--- src/rtl/sync_fifo.sv ---
// rtl/sync_fifo.sv - first-word-fall-through synchronous FIFO
//
// Purpose: small FIFO whose head entry is always presented on data_o.
// Ports:
//   clk_i, rst_i      clock, synchronous active-high reset (empties the FIFO)
//   push_i, data_i    write request and data
//   pop_i             read request; ignored while empty
//   data_o            head entry, zero while empty
//   full_o, empty_o   occupancy flags
//   drop_o            push_i was refused this cycle (full with no pop)

module sync_fifo #(
  parameter int WIDTH = 8,
  parameter int DEPTH = 8
) (
  input  logic             clk_i,
  input  logic             rst_i,
  input  logic             push_i,
  input  logic [WIDTH-1:0] data_i,
  input  logic             pop_i,
  output logic [WIDTH-1:0] data_o,
  output logic             full_o,
  output logic             empty_o,
  output logic             drop_o
);

  localparam int AW = $clog2(DEPTH);

  logic [WIDTH-1:0] mem [DEPTH];
  // Pointers carry one extra wrap bit so full and empty are distinguishable.
  logic [AW:0] wr_q, wr_d, rd_q, rd_d;
  logic        do_push, do_pop;

  assign empty_o = (wr_q == rd_q);
  assign full_o  = (wr_q[AW] != rd_q[AW]) && (wr_q[AW-1:0] == rd_q[AW-1:0]);
  assign do_pop  = pop_i && !empty_o;
  // A same-cycle pop frees the slot, so a push into a full FIFO still lands.
  assign do_push = push_i && (!full_o || do_pop);
  assign drop_o  = push_i && !do_push;
  assign data_o  = empty_o ? '0 : mem[rd_q[AW-1:0]];

  always_comb begin
    wr_d = wr_q;
    rd_d = rd_q;
    if (do_push) wr_d = wr_q + {{AW{1'b0}}, 1'b1};
    if (do_pop)  rd_d = rd_q + {{AW{1'b0}}, 1'b1};
  end

  always_ff @(posedge clk_i) begin
    if (rst_i) begin
      wr_q <= '0;
      rd_q <= '0;
    end else begin
      wr_q <= wr_d;
      rd_q <= rd_d;
    end
  end

  always_ff @(posedge clk_i) begin
    if (do_push) mem[wr_q[AW-1:0]] <= data_i;
  end

endmodule

--- config.mk ---
export PLATFORM = ihp-sg13g2
export DESIGN_NAME = sync_fifo
export DESIGN_NICKNAME = d
export VERILOG_FILES = /design/src/rtl/sync_fifo.sv
export SDC_FILE = /design/constraint.sdc
export NUM_CORES = 1
export LEC_CHECK = 0
export ABC_AREA = 0
export BUFFER_PORTS_ARGS = -buffer_cell sg13g2_buf_2
export CAP_MARGIN = 20
export CELL_PAD_IN_SITES_DETAIL_PLACEMENT = 0
export CELL_PAD_IN_SITES_GLOBAL_PLACEMENT = 1
export CORE_MARGIN = 20
export CORE_UTILIZATION = 40
export DETAILED_ROUTE_END_ITERATION = 6
export HOLD_SLACK_MARGIN = 0.06
export PLACE_DENSITY_LB_ADDON = 0.1
export RECOVER_POWER = 50
export SLEW_MARGIN = 20
export SYNTH_ARGS = -nofsm -noshare
export SYNTH_HDL_FRONTEND = slang
export SYNTH_SLANG_ARGS = --single-unit
export TNS_END_PERCENT = 20
--- constraint.sdc ---
create_clock -name clk_i -period 1.75 [get_ports clk_i]
set_clock_uncertainty 0.1 [all_clocks]
set_input_delay 0.0875 -clock clk_i [delete_from_list [all_inputs] [get_ports clk_i]]
set_output_delay 0.0875 -clock clk_i [all_outputs]
set_load 0.05 [all_outputs]
==> results of run 1 <==
-- logic make-up (layout without fill, tap and decap cells) --
kind of cell / after synthesis / after routing / synth area share [%]
compound gates: 22 / 22 / 3.06
xor+xnor: 5 / 5 / 1.11
buf+inv: 20 / 81 / 3.50
flops: 75 / 75 / 56.3
mux: 82 / 82 / 27.7
other cells: 1 / 75 / 0.111
simple gates: 51 / 51 / 8.18
-- per-stage QoR --
step           setup slack (ns)  setup TNS [ns]
2_1_floorplan             0.245               0
3_3_place_gp              0.282               0
3_5_place_dp              0.258               0
4_1_cts                  0.0118               0
5_1_grt               -0.000480       -0.000480
6_report                  0.113               0
-- flip-flops by register name (all words and copies together) (netlist names), named ones only --
register  count
rd_q          4
wr_q          4
mem          64
-- cells in the mapped netlist, types with 2 or more instances --
| library cell | count | share of area, % |
|---|---|---|
| dfrbpq_1 | 75 | 56 |
| mux2_1 | 66 | 18 |
| a21oi_1 | 16 | 2.2 |
| mux4_1 | 16 | 9.3 |
| nand2b_1 | 13 | 1.8 |
| nand2_1 | 12 | 1.3 |
| buf_1 | 10 | 1.1 |
| o21ai_1 | 6 | 0.83 |
| or3_1 | 4 | 0.78 |
| xor2_1 | 4 | 0.89 |
| inv_1 | 3 | 0.25 |
| nor4_2 | 3 | 1.0 |
| or3_2 | 3 | 0.67 |
| buf_2 | 2 | 0.28 |
| buf_4 | 2 | 0.45 |
| buf_8 | 2 | 0.72 |
| nand3_1 | 2 | 0.28 |
| nand3b_1 | 2 | 0.39 |
| nand4_1 | 2 | 0.33 |
| nor3_1 | 2 | 0.28 |
| nor4_1 | 2 | 0.33 |
-- critical path: cells and delay by family (launching register included) --
| kind | cells | cell delay, ns |
|---|---|---|
| AOI/OAI and AO/OA | 1 | 0.08 |
| xor gates and xnor gates | 1 | 0.13 |
| buffers and inverters | 2 | 0.50 |
| DFF | 1 | 0.21 |
| muxes | 1 | 0.23 |
| and+or+nand+nor | 1 | 0.28 |
-- where the power goes --
part	switching (mW)	total (mW)	internal, mW
Sequential	0.0817	2.70	2.61
Combinational	0.245	0.531	0.286
Clock	0.460	1.16	0.698
-- what timing repair did --
action | in CTS | in global routing
setup buffers | 0 | 1
resized for setup | 1 | 5
endpoints found under the hold margin | 74 | 0
endpoints found under the setup margin | 4 | 4
hold buffers | 13 | 0
-- metal layers --
metal   up-vias  global-route usage (%)
Metal2     1018                    13.0
Metal3        2                    9.42
Metal1     1207                       -
Metal5        -                       0
Metal4        0                       0
-- layout make-up --
type / count / area [sq um]
Multi-Input combinational cell: 160 / 2610
Tie cell: 75 / 544
Timing Repair Buffer: 56 / 628
Clock inverter: 5 / 27.2
Inverter: 3 / 16.3
Clock buffer: 17 / 392
Fill cell: 900 / 7970
Sequential cell: 75 / 3670
-- worst paths after layout --
path	from	end	slack, ns	cells past startpoint
max	rd_q[2]	wr_q[0]	0.11	6
min	rst_i	wr_q[1]	0.15	3
max reg2reg	rd_q[2]	wr_q[0]	0.11	6
min reg2reg	mem[7][6]	mem[7][6]	0.22	1
==> impl_metrics.ini, run 1 <==
[status]
status = finished with violations
violations = fanout limit

[timing]
drv_fanout = 1
tightest_slew_ns = 0.542
period_share_pct = 93.5
hold_violations = 0
rsz0062_at_grt = true
fmax_mhz = 611
period_needed_ns = 1.64
maxSlewHeadroom_pct = 78.4
whs_ns = 0.155
setup_viol = 0
slew_violations = 0

[placement]
port_buffers = 22
place_area_sq_um = 7230
hpwl_mm = 7.60
dp_cells = 355
place.gp.congestion = 0.476

[final_layout]
drive_gt1_share_pct = 13.3
final_nets = 400
design_area_sq_um = 7890
antenna_cells = 0
layout_common_cells = dfrbpq_1, tiehi, mux2_1
utilization_pct = 49.7
syn2layout_area_growth_pct = 21.0
final_cells = 391

[drt]
drt-metal2-wl_mm = 5.71
drtAntennaViolNets = 0
maxUsedRoutingLayer = Metal4
drc = 0
vias = 2227
wire_per_inst_um = 27.4
drtPass1Iterations = 4
wl_metal4_um = 2
routed_wl_mm = 10.7
route.metal3.wl_mm = 4.99
drt_iter0_drc = 37
routed_via_density = 5.70

[yosys]
ys_warn_count = 1
syn_area_sq_um = 6520
avgSynthCellArea_sq_um = 25.5
ys.flop_type = dfrbpq_1
synth_cell_types = 30
synth.yosys.seq_area_share_pct = 56.3
netlist_instances = 256
ys_ff_latch = 75

[die]
fp.dieH_um = 168
core-area_sq_um = 15900
well_tap_count = 0
start_util_pct = 41.1
ioPinCount = 23
die_w_um = 168
rows = 33
die_area_sq_um = 28100

[grt]
antenna_found_initial = 0
grt_max_degree = 17
overflow = 0
grt_usage_pct = 5.50
grt_pass1_wl_mm = 16.8
grt_pass1_vias = 2463

[critical_path]
max_stage_delay_ns = 0.37
crit_fanout = 4
slowest_stage = dlygate4sd3_1
worstPathArrival_ns = 1.76
critPathKind = flop to flop
end_kind = flop
critical_path_required_ns = 1.87
cp-start-kind = flop
cp_cell_sequence = xor2_1 -> buf_1 -> nor4_1 -> mux2_1 -> a21oi_1 -> dlygate4sd3_1

[power]
p_leak_nw = 540
vdd_drop_max_mv = 19.0
finalPower_mw = 4.39
power_density_nw_per_um2 = 556

[clock_network]
clk_latency_ns = 0.34
path_clk_slew_ns = 0.03
h-tree-depth = 4
cts-root-buf = buf_4
clockBufferDepth = 2
numCtsBuffers = 17
cts_tree = built
cts_num_sinks = 75

[job]
drv_cap = 0

[worst_hold_path]
hold_path_class = input port to flop
(Power assumes the default switching activity.)
==> run 2: changes to the inputs <==
Settings changed: CORE_ASPECT_RATIO set to 2, REMOVE_ABC_BUFFERS set to 1.
==> run 2 against run 1 <==
The flow still finishes with violations (fanout limit). Non-clock buffer count rose by 7. Core utilization rose by 2.2 points. Flip-flop and latch count did not move. Count of clock-buffer cells in the layout did not move. Register-to-register slack barely moved. Via count rose by 0.13%. Final area rose by 5.0%. Cell count rose by 1.8%. Wire length rose by 5.8%. Sequential share of layout area fell by 2.2 points. Setup slack improved by 0.011 ns. Sequential power barely moved. Largest power group unchanged.
==> impl_metrics.ini, run 2 (synthesis results as in run 1) <==
[status]
status = finished with violations
violations = fanout limit

[drt]
routed_via_density = 5.60
wire_per_inst_um = 28.5
drt_iter0_drc = 47
vias = 2230
routed_wl_mm = 11.3
drtPass1Iterations = 4
drtAntennaViolNets = 0
drc = 0

[die]
die_area_sq_um = 28700
start_util_pct = 40.9
rows = 47
die_w_um = 130
ioPinCount = 23
well_tap_count = 0
core-area_sq_um = 15900
fp.dieH_um = 221

[clock_network]
cts_tree = built
cts-root-buf = buf_8
cts_num_sinks = 75
path_clk_slew_ns = 0.03
clockBufferDepth = 2
numCtsBuffers = 17
clk_latency_ns = 0.30
h-tree-depth = 4

[grt]
grt_pass1_wl_mm = 17.4
grt_pass1_vias = 2431
overflow = 0
grt_usage_pct = 5.80
antenna_found_initial = 0
grt_max_degree = 17

[timing]
fmax_mhz = 615
rsz0062_at_grt = false
drv_fanout = 1
hold_violations = 0
whs_ns = 0.215
setup_viol = 0
tightest_slew_ns = 0.520
maxSlewHeadroom_pct = 79.3
period_needed_ns = 1.63
slew_violations = 0
finalSetupTns_ns = 0
period_share_pct = 92.9

[final_layout]
fillers = 885
antenna_cells = 0
largest_register_ffs = 64
syn2layout_area_growth_pct = 27.0
final_nets = 407
layout_common_cells = dfrbpq_1, tiehi, mux2_1
drive_gt1_share_pct = 13.6
final_cells = 398

[critical_path]
max_stage_delay_ns = 0.27
crit_family = buffers and inverters
rrSetupSlack_ns = 0.12
critPathKind = flop to flop
worstReg2RegEnd = mem[3][1]
slowest_stage = dfrbpq_1
r2r-start = wr_q[2]
crit_fanout = 8
cp_cell_sequence = xor2_1 -> buf_2 -> nor4_1 -> buf_1 -> or3_2 -> buf_2 -> mux2_1
end_kind = flop
crit_path_frequent_cell = buf_2
cp-start-kind = flop
worstPathArrival_ns = 1.70
crit_buf_inv = 3
rr_worst_depth = 7
critical_path_required_ns = 1.82

[placement]
dp_cells = 359
port_buffers = 22
place.gp.congestion = 0.487
hpwl_mm = 8.11

[power]
p_int_mw = 4.28
p_sw_share_pct = 17.5
finalPower_mw = 5.19
clkPwrFrac_pct = 37.7
combPwrFrac_pct = 10.2
vdd_drop_max_mv = 3.76
seqPwrFrac_pct = 52.1
p_leak_nw = 531
switchingPower_mw = 0.908
power_density_nw_per_um2 = 626

[worst_hold_path]
hold_path_class = flop to flop
holdPathEnd = mem[1][4]
min-delay-start = mem[1][4]
hold_path_depth = 1

[job]
drv_cap = 0
==> run 2: how the worst max path moves through the flow <==
| stage | startpoint | endpoint | slack, ns | cells after the start |
|---|---|---|---|---|
| 2_1_floorplan | wr_q[1] | data_o[0] | -0.04 | 3 |
| 3_3_place_gp | wr_q[1] | wr_q[3] | 0.18 | 6 |
| 3_5_place_dp | wr_q[1] | wr_q[3] | 0.15 | 6 |
| 4_1_cts | wr_q[2] | rd_q[0] | 0.04 | 7 |
| 5_1_grt | wr_q[2] | mem[3][1] | 0.01 | 7 |
| 6_report | wr_q[2] | mem[3][1] | 0.12 | 7 |
==> run 2: worst reg2reg max path, stage delays in order (launching register included) <==
cell      delay [ns]
dfrbpq_1        0.27
xor2_1          0.12
buf_2           0.10
nor4_1          0.23
buf_1           0.19
or3_2           0.14
buf_2           0.17
mux2_1          0.20
==> run 2: stage by stage <==
step	utilization [%]	setup slack (ns)	area (sq um)
after floorplan	-	-0.0398	6850
final	52.0	0.124	8280
after detailed placement	45.6	0.152	7270
after global routing	52.0	0.0140	8280
after global placement	45.6	0.182	7270
after CTS	51.7	0.0354	8250
==> run 2: repair_timing <==
item / CTS / global route
pin swaps: 1 / 2
resized for setup: 1 / 2
endpoints found under the setup margin: 9 / 3
setup buffers: 1 / 4
hold buffers: 12 / 0
hold endpoints to repair: 75 / 0
==> run 2: per-layer routing <==
layer	wire (um)	global-route usage, %
Metal5	0	0
Metal4	88	0
Metal3	4350	7.78
Metal2	6890	16.7
==> run 2: final cells by class <==
cell class	count	area [sq um]	area share, %
clock buffer	17	749	9.05
clock inverter	5	27.2	0.329
inverter	3	16.3	0.197
multi-input combinational	160	2600	31.4
sequential	75	3670	44.3
tie	75	544	6.57
timing repair buffer	63	671	8.10
==> run 2: power groups by stage <==
stage	sequential, mW	clock (mW)	combinational (mW)
after floorplan	2.70	0	0.369
after global placement	2.73	0	0.495
after detailed placement	2.73	0	0.499
after CTS	2.71	1.99	0.524
after global routing	2.73	2.05	0.577
final	2.70	1.95	0.529
==> run 3: changes to the inputs <==
Settings changed: BUFFER_PORTS_ARGS -buffer_cell sg13g2_buf_2 to not set, DONT_BUFFER_PORTS set to 1, RECOVER_POWER 50 to not set.
==> run 3 against run 2 <==
The run still ends with fanout limit unresolved. Combinational power is 2% higher. Wire length down 1.7%. Flip-flop and latch count unchanged. Register-to-register slack better by 0.05 ns. Sequential share of layout area up 0.71 points. Worst hold slack got worse by 0.087 ns. Setup slack got worse by 0.016 ns. Critical path depth fell by 2. Via count decreased by 4.3%. Clock power about the same. Power barely moved. Core utilization down 0.82 points. Critical path type is now flop to output port. Highest routed layer unchanged.
==> impl_metrics.ini, run 3 (synthesis results as in run 1) <==
[timing]
rsz0062_at_grt = false
drv_fanout = 1
slew_violations = 0
tightest_slew_ns = 0.517
maxSlewHeadroom_pct = 79.4
finalSetupTns_ns = 0
fmax_mhz = 609
hold_violations = 0
period_share_pct = 93.8
setup_ws_ns = 0.108
setup_viol = 0
period_needed_ns = 1.64

[final_layout]
regArea_sq_um = 3670
layout_common_cells = dfrbpq_1, tiehi, mux2_1
antenna_cells = 0
multi_input_area_sq_um = 2610
fillers = 870
utilization_pct = 51.1
final_nets = 387
final_cells = 378
largest_register_ffs = 64
drive_gt1_share_pct = 10.1
syn2layout_area_growth_pct = 25.0

[critical_path]
worstReg2RegEnd = mem[2][3]
end_kind = output port
crit_cells = 5
crit_fanout = 7
cp-start-kind = flop
cp-endpoint = data_o[4]
r2r-start = rd_q[1]
slowest_stage = buf_1
rrSetupSlack_ns = 0.17
critical_path_required_ns = 1.56
worstPathArrival_ns = 1.45
critPathKind = flop to output port
crit_family = buffers and inverters
max_stage_delay_ns = 0.35
crit_buf_inv = 2
rr_worst_depth = 5
cp_cell_sequence = buf_1 -> mux4_1 -> nand2b_1 -> a21oi_1 -> buf_2

[clock_network]
cts_tree = built
numCtsBuffers = 17
h-tree-depth = 4
path_clk_slew_ns = 0.03
clk_latency_ns = 0.30
clockBufferDepth = 2
cts-root-buf = buf_8
cts_num_sinks = 75

[die]
die_area_sq_um = 28700
start_util_pct = 40.9
well_tap_count = 0
die_w_um = 130
rows = 47
fp.dieH_um = 221
core-area_sq_um = 15900
ioPinCount = 23

[status]
violations = fanout limit
status = finished with violations

[grt]
antenna_found_initial = 0
use_metal4_pct = 0
grt_max_degree = 17
top_usage_layer = Metal2
grt_pass1_vias = 2373
overflow = 0
grt_usage_pct = 5.73
grt_use_metal3_pct = 7.65
metal2_usage_pct = 16.6
grt_pass1_wl_mm = 17.0

[power]
p_leak_nw = 541
finalPower_mw = 5.19
power_density_nw_per_um2 = 636
vdd_drop_max_mv = 5.08

[drt]
drc = 0
wl_metal4_um = 129
route.metal3.wl_mm = 4.19
wire_per_inst_um = 29.5
vias = 2133
routed_wl_mm = 11.1
drtAntennaViolNets = 0
routed_via_density = 5.64
drtPass1Iterations = 4
drt-metal2-wl_mm = 6.82
drt_iter0_drc = 78

[worst_hold_path]
hold_path_class = input port to flop

[placement]
place.gp.congestion = 0.489
place_ws_ns = 0.106
dp_cells = 343
port_buffers = 0
hpwl_mm = 8.03

[job]
drv_cap = 0
[run 3: worst min-delay path by stage]
stage / startpoint / end / slack (ns) / depth (start not counted)
3_5_place_dp: rst_i / rd_q[0] / 0.05 / 1
6_report: pop_i / wr_q[1] / 0.13 / 5
4_1_cts: pop_i / wr_q[1] / 0.12 / 5
5_1_grt: pop_i / wr_q[1] / 0.14 / 5
3_3_place_gp: rst_i / rd_q[0] / 0.05 / 1
2_1_floorplan: rst_i / flop / 0.04 / 1
[run 3: layout make-up]
class | count | area share (%)
clock inverters | 5 | 0.334
flip-flops and latches | 75 | 45.1
multi-input cells | 160 | 32.0
tie cells | 75 | 6.68
repair buffers | 43 | 6.50
inverters | 3 | 0.200
clock buffers | 17 | 9.19
[run 3: routing by layer]
metal	up-vias	share of wire, %
Metal2	936	61
Metal5	-	0
Metal3	14	38
Metal1	1183	-
Metal4	0	1.2
[run 3: metrics by stage]
step	instance area, sq um	hold slack (ns)
2_1_floorplan	6850	0.0402
3_3_place_gp	7160	0.0456
3_5_place_dp	7160	0.0473
4_1_cts	8120	0.117
5_1_grt	8150	0.140
6_report	8150	0.129
[run 3: worst register-to-register path, stage delays in order, from the launching register on]
cell	delay [ns]
dfrbpq_1	0.23
xor2_1	0.25
or4_2	0.18
nand3b_1	0.38
buf_8	0.19
mux2_1	0.13
[run 3: power by group]
group	total (mW)	internal, mW	switching (mW)
registers	2.70	2.62	0.0841
logic	0.537	0.289	0.248
clock network	1.95	1.37	0.573
[run 3: what timing repair did]
| item | in CTS | in global routing |
|---|---|---|
| setup endpoints to repair | 6 | 11 |
| hold endpoints to repair | 75 | 0 |
| pin swaps | 0 | 3 |
| hold buffers | 11 | 0 |
| gates resized for setup | 2 | 4 |
| setup buffers | 0 | 1 |
